===== config.mk =====
export PLATFORM = ihp-sg13g2
export DESIGN_NAME = apb_master
export DESIGN_NICKNAME = d
export VERILOG_FILES = /design/src/rtl/apb_master.sv
export SDC_FILE = /design/constraint.sdc
export NUM_CORES = 1
export LEC_CHECK = 0
export BUFFER_PORTS_ARGS = -buffer_cell sg13g2_buf_4
export CORE_AREA = 24 24 166 141
export DETAILED_ROUTE_END_ITERATION = 10
export DIE_AREA = 0 0 190 165
export GPL_TIMING_DRIVEN = 1
export PLACE_DENSITY = 0.86
export SYNTH_ARGS = -nofsm -noshare
export SYNTH_HDL_FRONTEND = slang
export SYNTH_SLANG_ARGS = --single-unit

===== constraint.sdc =====
create_clock -name pclk -period 4.7 [get_ports pclk]
set_clock_uncertainty 0.15 [all_clocks]
set_input_delay 0.94 -clock pclk [delete_from_list [all_inputs] [get_ports pclk]]
set_output_delay 0.94 -clock pclk [all_outputs]
set_load 0.03 [all_outputs]

===== src/rtl/apb_master.sv =====
// Single-outstanding APB initiator: valid/ready command in, SETUP/ACCESS transfer out,
// held response back. A programmable ACCESS timeout aborts transfers to a silent slave.
module apb_master #(
    parameter int ADDR_W  = 32,
    parameter int DATA_W  = 32,
    parameter int TIMEOUT = 16
) (
    input  logic              pclk,
    input  logic              prst,
    input  logic              cmd_vld,
    output logic              cmd_rdy,
    input  logic              cmd_write,
    input  logic [ADDR_W-1:0] cmd_addr,
    input  logic [DATA_W-1:0] cmd_wdata,
    output logic              rsp_vld,
    input  logic              rsp_rdy,
    output logic [DATA_W-1:0] rsp_rdata,
    output logic              rsp_err,
    output logic              psel,
    output logic              penable,
    output logic              pwrite,
    output logic [ADDR_W-1:0] paddr,
    output logic [DATA_W-1:0] pwdata,
    input  logic [DATA_W-1:0] prdata,
    input  logic              pready,
    input  logic              pslverr
);

    localparam int               CNT_W    = (TIMEOUT > 0) ? $clog2(TIMEOUT + 1) : 1;
    localparam logic [CNT_W-1:0] CNT_LAST = CNT_W'((TIMEOUT > 0) ? TIMEOUT - 1 : 0);
    localparam logic             TO_EN    = (TIMEOUT != 0);

    typedef enum logic [1:0] {IDLE, SETUP, ACCESS, RESP} state_t;

    state_t            state, state_nxt;
    logic [CNT_W-1:0]  cnt, cnt_nxt;
    logic              timeout_hit;
    logic              psel_nxt, penable_nxt, pwrite_nxt, rsp_vld_nxt, rsp_err_nxt;
    logic [ADDR_W-1:0] paddr_nxt;
    logic [DATA_W-1:0] pwdata_nxt, rsp_rdata_nxt;

    // Held low while reset is asserted even though the state already reads IDLE.
    assign cmd_rdy     = (state == IDLE) && !prst;
    assign timeout_hit = TO_EN && (cnt == CNT_LAST);

    always_ff @(posedge pclk or posedge prst) begin
        if (prst) state <= IDLE;
        else      state <= state_nxt;
    end

    always_comb begin
        state_nxt = state;
        case (state)
            IDLE:    if (cmd_vld) state_nxt = SETUP;
            SETUP:   state_nxt = ACCESS;
            ACCESS:  if (pready || timeout_hit) state_nxt = RESP;
            RESP:    if (rsp_rdy) state_nxt = IDLE;
            default: state_nxt = IDLE;
        endcase
    end

    always_comb begin
        psel_nxt      = psel;
        penable_nxt   = penable;
        pwrite_nxt    = pwrite;
        paddr_nxt     = paddr;
        pwdata_nxt    = pwdata;
        rsp_vld_nxt   = rsp_vld;
        rsp_rdata_nxt = rsp_rdata;
        rsp_err_nxt   = rsp_err;
        cnt_nxt       = cnt;
        case (state)
            IDLE: begin
                if (cmd_vld) begin
                    psel_nxt   = 1'b1;
                    pwrite_nxt = cmd_write;
                    paddr_nxt  = cmd_addr;
                    pwdata_nxt = cmd_write ? cmd_wdata : '0;
                end
            end
            SETUP: begin
                penable_nxt = 1'b1;
                cnt_nxt     = '0;
            end
            ACCESS: begin
                // A ready slave on the last permitted cycle wins over the timeout.
                if (pready) begin
                    rsp_vld_nxt   = 1'b1;
                    rsp_rdata_nxt = pwrite ? '0 : prdata;
                    rsp_err_nxt   = pslverr;
                    psel_nxt      = 1'b0;
                    penable_nxt   = 1'b0;
                end else if (timeout_hit) begin
                    rsp_vld_nxt   = 1'b1;
                    rsp_rdata_nxt = '0;
                    rsp_err_nxt   = 1'b1;
                    psel_nxt      = 1'b0;
                    penable_nxt   = 1'b0;
                end else if (cnt != '1) begin
                    cnt_nxt = cnt + CNT_W'(1);
                end
            end
            RESP: begin
                if (rsp_rdy) rsp_vld_nxt = 1'b0;
            end
            default: ;
        endcase
    end

    always_ff @(posedge pclk or posedge prst) begin
        if (prst) begin
            psel      <= 1'b0;
            penable   <= 1'b0;
            pwrite    <= 1'b0;
            paddr     <= '0;
            pwdata    <= '0;
            rsp_vld   <= 1'b0;
            rsp_rdata <= '0;
            rsp_err   <= 1'b0;
            cnt       <= '0;
        end else begin
            psel      <= psel_nxt;
            penable   <= penable_nxt;
            pwrite    <= pwrite_nxt;
            paddr     <= paddr_nxt;
            pwdata    <= pwdata_nxt;
            rsp_vld   <= rsp_vld_nxt;
            rsp_rdata <= rsp_rdata_nxt;
            rsp_err   <= rsp_err_nxt;
            cnt       <= cnt_nxt;
        end
    end

endmodule


==> results of run 1 <==
[worst min-delay path, delay by kind of cell (launching register included)]
family	cells	cell delay (ns)
flip-flops	1	0.18
AND/OR/NAND/NOR	1	0.04
AO/OA/AOI/OAI	1	0.05
[cells by family after synthesis]
group                  share of synthesized area [%]
AOI/OAI and AO/OA                               5.62
and+or+nand+nor                                 13.1
muxes                                           14.2
buffers and inverters                           4.26
DFF                                             62.8
[final cells by class]
type / instances / area [sq um]
fill: 622 / 3780
timing repair buffer: 262 / 3380
multi-input combinational: 236 / 2770
sequential: 108 / 5290
clock buffer: 17 / 749
inverter: 10 / 54.4
clock inverter: 4 / 21.8
[sequential cells by signal, indices dropped and copies added (netlist names)]
signal / flops
paddr: 32
pwdata: 32
rsp_rdata: 32
cnt: 5
state: 2
penable: 1
psel: 1
pwrite: 1
rsp_err: 1
rsp_vld: 1
[cell usage after synthesis, drive strengths merged]
cell type  count  area, sq um
and4           2         29.0
nor2b          3         27.2
mux2          66         1200
o21ai         35          318
nand3          1         9.07
nand4         33          359
nand2         40          290
buf           31          305
inv           10         54.4
a21oi          7         63.5
nor3           2         25.4
a22oi          2         21.7
a21o           1         12.7
a221oi         4         58.1
nand2b         2         18.1
nand3b         1         12.7
and2          33          299
nor2           3         21.8
dfrbpq       108         5290
nor4           1         10.9
[routing by layer]
layer	vias up	GRT usage (%)	wire length, um
Metal1	1941	-	-
Metal2	1797	22.9	11100
Metal3	77	14.4	9570
Metal4	3	0.381	599
Metal5	-	0	14
[final timing paths]
check                        startpoint           end  slack (ns)  cells past startpoint
min in group asynchronous          prst        cnt[3]        0.84                      2
max in group asynchronous          prst     paddr[14]        2.66                      6
min reg2reg                rsp_rdata[3]  rsp_rdata[3]        0.14                      2
min                        rsp_rdata[3]  rsp_rdata[3]        0.14                      2
max reg2reg                    state[0]  rsp_rdata[0]        2.90                      7
max                                prst       cmd_rdy        2.38                      3
[stage by stage]
stage | utilization [%] | cells
after floorplan | - | 385
after global routing | 76.4 | 637
after global placement | 71.6 | 616
after detailed placement | 71.6 | 616
final | 76.4 | 637
after CTS | 76.4 | 637
[power by group through the flow]
stage	sequential [mW]	clock [mW]	combinational, mW
2_1_floorplan	2.39	0	0.428
4_1_cts	2.04	0.775	1.52
3_5_place_dp	2.04	0	1.52
6_report	2.04	0.766	1.51
3_3_place_gp	2.04	0	1.47
5_1_grt	2.07	0.810	1.60
==> impl_metrics.py, run 1 <==
metrics = {
    "outcome": {
        "status": "finished, violations left",
        "violations": "fanout limit",
    },
    "worst_setup_path": {
        "worstSetupPathType": "in2out",
        "crit_chain": "buf_4, nor3_1, buf_4",
        "worst_path_most_repeated_cell": "buf_4",
        "cp_slowest_cell": "buf_4",
        "max_stage_delay_ns": 0.14,
        "crit_arrival_ns": 1.23,
        "cp_top_family": "buffers and inverters",
        "worstSetupEndpointType": "output pin",
        "start_kind": "primary input",
        "cp_max_fo": 2,
        "critPathRequiredTime_ns": 3.61,
        "critical_path_buf_inv_count": 2,
    },
    "placed_design": {
        "dpl_cell_area_sq_mm": 0.0115,
        "portBuffers": 204,
        "dp.final_hpwl_um": 17600,
        "dp_slack_ns": 2.30,
        "gp_congestion": 0.585,
    },
    "logic_synthesis": {
        "yosysWarnings": 1,
        "ys_ff_latch": 108,
        "syn-num-nets": 488,
        "syn-mean-instance-area_sq_um": 21.9,
        "syn_area_sq_mm": 0.00842,
        "syn_inst": 385,
        "ys_seq_area_share_pct": 62.8,
        "synth_cell_types": 24,
    },
    "sta": {
        "hold_viol": 0,
        "drv_fanout": 1,
        "worst_slack_ns": 2.38,
        "setup_violations": 0,
        "finalCriticalPeriod_ns": 2.32,
        "max_slew.worst_pin.slew_ns": 0.328,
        "fin_crit_sh_pct": 49.4,
        "slew_headroom_pct": 86.9,
        "fin_setup_tns_ns": 0,
        "max_freq_ghz": 0.431,
        "drv_slew": 0,
        "rsz0062_at_grt": "no",
        "whs_ns": 0.145,
    },
    "global_route": {
        "grt_pass1_vias": 4118,
        "grt_pass1_wl_um": 31700,
        "track_usage_pct": 9.14,
        "grt_max_degree": 17,
        "grt_overflow": 0,
        "antenna_found_initial": 0,
    },
    "cts": {
        "cts_setup_buffers": 0,
        "cts_buffer_depth": 2,
        "cts_sinks": 108,
        "clk_pin_slew_ns": 0.03,
        "clkLatencyLatePin_ns": 0.29,
        "cts_tree": "built",
        "cts.htree.levels": 4,
        "root_buffer": "buf_8",
        "cts_buffers": 17,
        "cts_resized": 0,
        "cts-hold-fix-buffers": 0,
    },
    "layout": {
        "final_area_sq_mm": 0.0123,
        "syn2layout_area_growth_pct": 45.7,
        "antenna_cells": 0,
        "drive_gt1_share_pct": 34.9,
        "num-nets-final": 738,
        "final_common_cell": "buf_4",
        "final_cell_mix": "buf_4 (204), dfrbpq_1 (108), mux2_1 (66)",
    },
    "floorplanning": {
        "pin_count": 205,
        "core_area_sq_mm": 0.0161,
        "initial_core_util_pct": 52.5,
        "die_area_sq_mm": 0.0314,
        "rows": 30,
        "die_x_um": 190,
        "taps": 0,
        "die_h_um": 165,
    },
    "pwr": {
        "netSwitchingPower_mw": 1.24,
        "p_per_area_mw_per_mm2": 351,
        "switching_share_pct": 28.7,
        "internal_power_mw": 3.07,
        "vdd_ir_drop_max_uv": 4750,
        "p_clk_share_pct": 17.8,
        "p_comb_share_pct": 35.0,
        "p_total_mw": 4.31,
        "p_leak_nw": 363,
        "seqPwrFrac_pct": 47.2,
    },
    "routing": {
        "post-route-drc-count": 0,
        "wl_per_cell_um": 33.4,
        "antenna_left": 0,
        "routed_wl_um": 21300,
        "via_per_inst": 5.99,
        "route.vias.total": 3818,
        "first_pass_iters": 4,
        "drtIter0Drc": 290,
    },
    "flow_run": {
        "cap_violations": 0,
    },
    "min_path": {
        "min_path_type": "reg2reg",
    },
}
(Power assumes the default switching activity.)
==> run 2: changes to the inputs <==
--- a/config.mk
+++ b/config.mk
@@ -6,11 +6,11 @@
 export NUM_CORES = 1
 export LEC_CHECK = 0
 export BUFFER_PORTS_ARGS = -buffer_cell sg13g2_buf_4
-export CORE_AREA = 24 24 166 141
+export CORE_AREA = 24 24 172 146
 export DETAILED_ROUTE_END_ITERATION = 10
-export DIE_AREA = 0 0 190 165
+export DIE_AREA = 0 0 196 170
 export GPL_TIMING_DRIVEN = 1
-export PLACE_DENSITY = 0.86
+export PLACE_DENSITY = 0.8
 export SYNTH_ARGS = -nofsm -noshare
 export SYNTH_HDL_FRONTEND = slang
 export SYNTH_SLANG_ARGS = --single-unit
==> constraint.sdc (replaced) <==
create_clock -name pclk -period 2.2 [get_ports pclk]
set_clock_uncertainty 0.15 [all_clocks]
set_input_delay 0.44 -clock pclk [delete_from_list [all_inputs] [get_ports pclk]]
set_output_delay 0.44 -clock pclk [all_outputs]
set_load 0.03 [all_outputs]
==> run 2 against run 1 <==
  * The run still ends with fanout limit unresolved
  * First-iteration DRC count is 40% lower
  * Global-route usage down 0.58 points
  * Power is 110% higher
  * Wire length grew 0.48%
  * Cell area is 0.40% higher
  * Die area increased by 6.3%
  * Non-clock buffer count grew 5
  * Clock power grew 110%
  * Setup slack got worse by 1.7 ns
  * Critical endpoint unchanged
  * Critical path depth unchanged
  * Via count shrank 0.31%
  * Critical path type is now reg2out
==> impl_metrics.py, run 2 (synthesis results as in run 1) <==
metrics = {
    "cts": {
        "cts_buffers": 17,
        "cts_sinks": 108,
        "clk_pin_slew_ns": 0.03,
        "root_buffer": "buf_8",
        "cts_resized": 0,
        "cts_setup_buffers": 0,
        "cts.htree.levels": 4,
        "clkLatencyLatePin_ns": 0.29,
        "cts_tree": "built",
        "cts-hold-fix-buffers": 0,
        "cts_buffer_depth": 2,
    },
    "worst_setup_path": {
        "r2r_setup_slack_ns": 0.81,
        "endpoint": "cmd_rdy",
        "crit_arrival_ns": 0.95,
        "r2r_end": "rsp_rdata[18]",
        "critPathLaunch": "state[1]",
        "cp_max_fo": 6,
        "worstSetupPathType": "reg2out",
        "worstSetupEndpointType": "output pin",
        "reg2reg_depth": 5,
        "critPathRequiredTime_ns": 1.61,
        "start_kind": "register",
        "r2r-start": "state[0]",
    },
    "routing": {
        "antenna_left": 0,
        "routed_wl_um": 21400,
        "via_per_inst": 5.93,
        "drtIter0Drc": 174,
        "post-route-drc-count": 0,
        "metal3WireLength_um": 9390,
        "wl_per_cell_um": 33.3,
        "route.vias.total": 3806,
        "metal4_length_um": 208,
        "first_pass_iters": 4,
        "metal2_length_um": 11800,
    },
    "pwr": {
        "netSwitchingPower_mw": 2.65,
        "seqPwrFrac_pct": 47.3,
        "vdd_ir_drop_max_uv": 7330,
        "switching_share_pct": 28.8,
        "p_total_mw": 9.22,
        "p_comb_share_pct": 34.9,
        "internal_power_mw": 6.57,
        "p_clk_share_pct": 17.8,
        "p_per_area_mw_per_mm2": 749,
        "p_leak_nw": 433,
    },
    "layout": {
        "num-nets-final": 743,
        "final_common_cell": "buf_4",
        "antenna_cells": 0,
        "stdcell_count": 642,
        "syn2layout_area_growth_pct": 46.3,
        "reg.largest.list": "paddr: 32 flops, pwdata: 32 flops, rsp_rdata: 32 flops",
        "final_cell_mix": "buf_4 (205), dfrbpq_1 (108), mux2_1 (66)",
        "nFillCells": 731,
        "drive_gt1_share_pct": 35.2,
    },
    "global_route": {
        "grt_overflow": 0,
        "grt_pass1_wl_um": 31800,
        "grt_pass1_vias": 4185,
        "grt_max_degree": 17,
        "track_usage_pct": 8.56,
        "antenna_found_initial": 0,
    },
    "sta": {
        "slew_headroom_pct": 89.2,
        "rsz0062_at_grt": "no",
        "finalCriticalPeriod_ns": 1.54,
        "worst_slack_ns": 0.661,
        "max_freq_ghz": 0.650,
        "max_slew.worst_pin.slew_ns": 0.271,
        "fin_setup_tns_ns": 0,
        "drv_slew": 0,
        "setup_violations": 0,
        "fin_crit_sh_pct": 69.9,
        "drv_fanout": 1,
        "hold_viol": 0,
    },
    "floorplanning": {
        "pin_count": 205,
        "initial_core_util_pct": 48.6,
        "taps": 0,
        "die_h_um": 170,
        "die_x_um": 196,
        "die_area_sq_mm": 0.0333,
        "core_area_sq_mm": 0.0173,
        "rows": 31,
    },
    "placed_design": {
        "gp_congestion": 0.593,
        "dp.final_hpwl_um": 17800,
        "dp.cells": 621,
        "dp_slack_ns": 0.622,
        "portBuffers": 204,
    },
    "outcome": {
        "status": "finished, violations left",
        "violations": "fanout limit",
    },
    "flow_run": {
        "cap_violations": 0,
    },
    "min_path": {
        "min_path_type": "reg2reg",
    },
}
==> run 2: cell count changes in the layout (fill, tap and decap cells not counted) <==
cell and delta:
buf_1 +2, buf_2 +2, buf_4 +1, inv_1 -1
inv_2 +1
==> run 2: routing by layer <==
layer	vias to the layer above	global-route usage (%)	part of all wire, %
Metal4	3	0.0538	0.97
Metal1	1948	-	-
Metal2	1804	21.8	55
Metal5	-	0	0.033
Metal3	51	13.4	44
==> run 2: how the worst min path moves through the flow <==
stage / slack, ns / depth (start not counted) / to / startpoint
after floorplan: 0.14 / 2 / cnt[2] / cnt[2]
after global placement: 0.13 / 2 / penable / penable
final: 0.14 / 2 / penable / penable
after detailed placement: 0.13 / 2 / penable / penable
after global routing: 0.16 / 3 / rsp_rdata[27] / prdata[27]
after CTS: 0.14 / 2 / penable / penable
==> run 2: power by group through the flow <==
stage	logic, mW	clock network (mW)	registers [mW]
after global placement	3.16	0	4.36
after detailed placement	3.22	0	4.38
after global routing	3.41	1.73	4.45
after floorplan	0.913	0	5.09
after CTS	3.24	1.66	4.38
final	3.22	1.64	4.36
==> run 2: stage by stage <==
| stage | hold WS, ns | util, % | area [sq um] |
|---|---|---|---|
| after global placement | 0.129 | 66.7 | 11600 |
| after floorplan | 0.143 | - | 8430 |
| after detailed placement | 0.131 | 66.7 | 11600 |
| after CTS | 0.143 | 71.1 | 12300 |
| after global routing | 0.158 | 71.1 | 12300 |
| final | 0.144 | 71.1 | 12300 |
==> run 2: area by class of cell <==
| type | instances | area, sq um | area share (%) |
|---|---|---|---|
| Inverter | 10 | 56.2 | 0.456 |
| Clock inverter | 4 | 21.8 | 0.177 |
| Multi-Input combinational cell | 236 | 2770 | 22.5 |
| Sequential cell | 108 | 5290 | 42.9 |
| Timing Repair Buffer | 267 | 3430 | 27.8 |
| Clock buffer | 17 | 749 | 6.08 |
==> run 2: worst max-delay path, cell delays in order (launching register included) <==
cell and delay, ns:
dfrbpq_1 0.22, buf_1 0.14, nor3_1 0.14, buf_4 0.15
==> run 3: changes to the inputs <==
==> constraint.sdc (replaced) <==
create_clock -name pclk -period 1.51 [get_ports pclk]
set_clock_uncertainty 0.15 [all_clocks]
set_input_delay 0.302 -clock pclk [delete_from_list [all_inputs] [get_ports pclk]]
set_output_delay 0.302 -clock pclk [all_outputs]
set_load 0.03 [all_outputs]
==> run 3 against run 2 <==
  * The flow still finishes with violations (fanout limit)
  * Cell area rose by 1.1%
  * Via count shrank 0.11%
  * Flip-flop and latch count is the same
  * Wire length is 0.23% lower
  * Critical path depth rose by 1
  * Critical endpoint unchanged
==> impl_metrics.py, run 3 (synthesis results as in run 1) <==
metrics = {
    "routing": {
        "first_pass_iters": 4,
        "routed_wl_um": 21400,
        "highest_layer": "Metal4",
        "via_per_inst": 5.84,
        "drtIter0Drc": 205,
        "wl_per_cell_um": 32.8,
        "metal2_length_um": 12200,
        "metal4_length_um": 218,
        "post-route-drc-count": 0,
        "route.vias.total": 3802,
        "metal3WireLength_um": 8940,
        "antenna_left": 0,
    },
    "sta": {
        "fin_crit_sh_pct": 92.2,
        "slew_headroom_pct": 88.0,
        "max_freq_ghz": 0.718,
        "fin_setup_tns_ns": 0,
        "drv_slew": 0,
        "drv_fanout": 1,
        "whs_ns": 0.0331,
        "setup_violations": 0,
        "finalCriticalPeriod_ns": 1.39,
        "max_slew.worst_pin.slew_ns": 0.301,
        "hold_viol": 0,
        "rsz0062_at_grt": "no",
    },
    "cts": {
        "clk_pin_slew_ns": 0.03,
        "cts_sinks": 108,
        "cts_setup_buffers": 0,
        "root_buffer": "buf_8",
        "cts_buffers": 17,
        "clkLatencyLatePin_ns": 0.29,
        "cts.htree.levels": 4,
        "cts_tree": "built",
        "cts-hold-fix-buffers": 0,
        "cts_buffer_depth": 2,
    },
    "pwr": {
        "p_leak_nw": 426,
        "p_total_mw": 13.4,
        "p_per_area_mw_per_mm2": 1080,
        "vdd_ir_drop_max_uv": 11500,
    },
    "worst_setup_path": {
        "crit_cells": 4,
        "r2r-start": "state[1]",
        "cp_top_family": "buffers and inverters",
        "cp_max_fo": 7,
        "worstSetupEndpointType": "output pin",
        "r2r_end": "rsp_rdata[20]",
        "critPathLaunch": "state[1]",
        "max_stage_delay_ns": 0.21,
        "reg2reg_depth": 5,
        "critical_path_buf_inv_count": 3,
        "start_kind": "register",
        "r2r_setup_slack_ns": 0.21,
        "critPathRequiredTime_ns": 1.06,
        "worst_path_most_repeated_cell": "buf_2",
        "crit_arrival_ns": 0.94,
        "worstSetupPathType": "reg2out",
        "endpoint": "cmd_rdy",
        "cp_slowest_cell": "dfrbpq_2",
        "crit_chain": "buf_2, buf_2, nor3_2, buf_4",
    },
    "floorplanning": {
        "taps": 0,
        "die_x_um": 196,
        "rows": 31,
        "pin_count": 205,
        "initial_core_util_pct": 48.6,
        "core_area_sq_mm": 0.0173,
        "die_area_sq_mm": 0.0333,
        "die_h_um": 170,
    },
    "layout": {
        "final_common_cell": "buf_4",
        "antenna_cells": 0,
        "final_cell_mix": "buf_4 (206), dfrbpq_1 (107), mux2_1 (66)",
        "num-nets-final": 752,
        "drive_gt1_share_pct": 37.2,
        "syn2layout_area_growth_pct": 47.9,
        "reg.largest.list": "paddr: 32 flops, pwdata: 32 flops, rsp_rdata: 32 flops",
    },
    "flow_run": {
        "cap_violations": 0,
    },
    "global_route": {
        "grt_pass1_vias": 4130,
        "grt_overflow": 0,
        "antenna_found_initial": 0,
        "grt_pass1_wl_um": 31700,
        "track_usage_pct": 8.49,
        "grt_max_degree": 17,
    },
    "placed_design": {
        "dp.final_hpwl_um": 18000,
        "gp_congestion": 0.585,
        "portBuffers": 204,
    },
    "min_path": {
        "min_path_type": "in2reg",
    },
    "outcome": {
        "status": "finished, violations left",
        "violations": "fanout limit",
    },
}
-- run 3: cell count changes in the layout (fill, tap and decap cells not counted), sizes merged --
cell	before	now
buf	284	293
-- run 3: layout make-up --
class,count,area [sq um]
clock inverter,4,21.8
clock buffer,17,749
inverter,10,59.9
multi-input combinational,236,2790
fill,740,4860
sequential,108,5290
timing repair buffer,276,3550
-- run 3: how the worst min path moves through the flow --
stage                     from             to  depth (start not counted)
finish              prdata[18]  rsp_rdata[18]                          3
global route         prdata[2]   rsp_rdata[2]                          3
CTS                 prdata[18]  rsp_rdata[18]                          3
detailed placement        psel           psel                          2
global placement       penable        penable                          2
floorplan               cnt[2]         cnt[2]                          2
-- run 3: power by group --
| part | switching (mW) | internal [mW] |
|---|---|---|
| Clock | 0.787 | 1.59 |
| Combinational | 2.49 | 2.23 |
| Sequential | 0.553 | 5.79 |
| Total | 3.83 | 9.61 |
-- run 3: routing by layer --
layer | GRT usage, % | up-vias
Metal1 | - | 1968
Metal2 | 22.4 | 1778
Metal3 | 12.7 | 56
Metal4 | 0 | 0
Metal5 | 0 | -
-- run 3: through the flow --
step | setup WS, ns | instances | util, % | cell area (sq um)
floorplan | 0.360 | 385 | - | 8430
global placement | 0.212 | 628 | 67.3 | 11700
detailed placement | 0.0923 | 630 | 67.4 | 11700
CTS | 0.00124 | 651 | 71.8 | 12400
global route | 0.0226 | 651 | 71.9 | 12500
finish | 0.118 | 651 | 71.9 | 12500
-- run 3: repair_timing --
| action | CTS | global route |
|---|---|---|
| endpoints found under the setup margin | 1 | 9 |
| gates cloned | 0 | 0 |
| gates resized for setup | 1 | 4 |
-- run 3: tightest hold or removal path, cell delays in order --
cell and delay, ns:
buf_4 0.06, nand4_1 0.04, o21ai_1 0.04
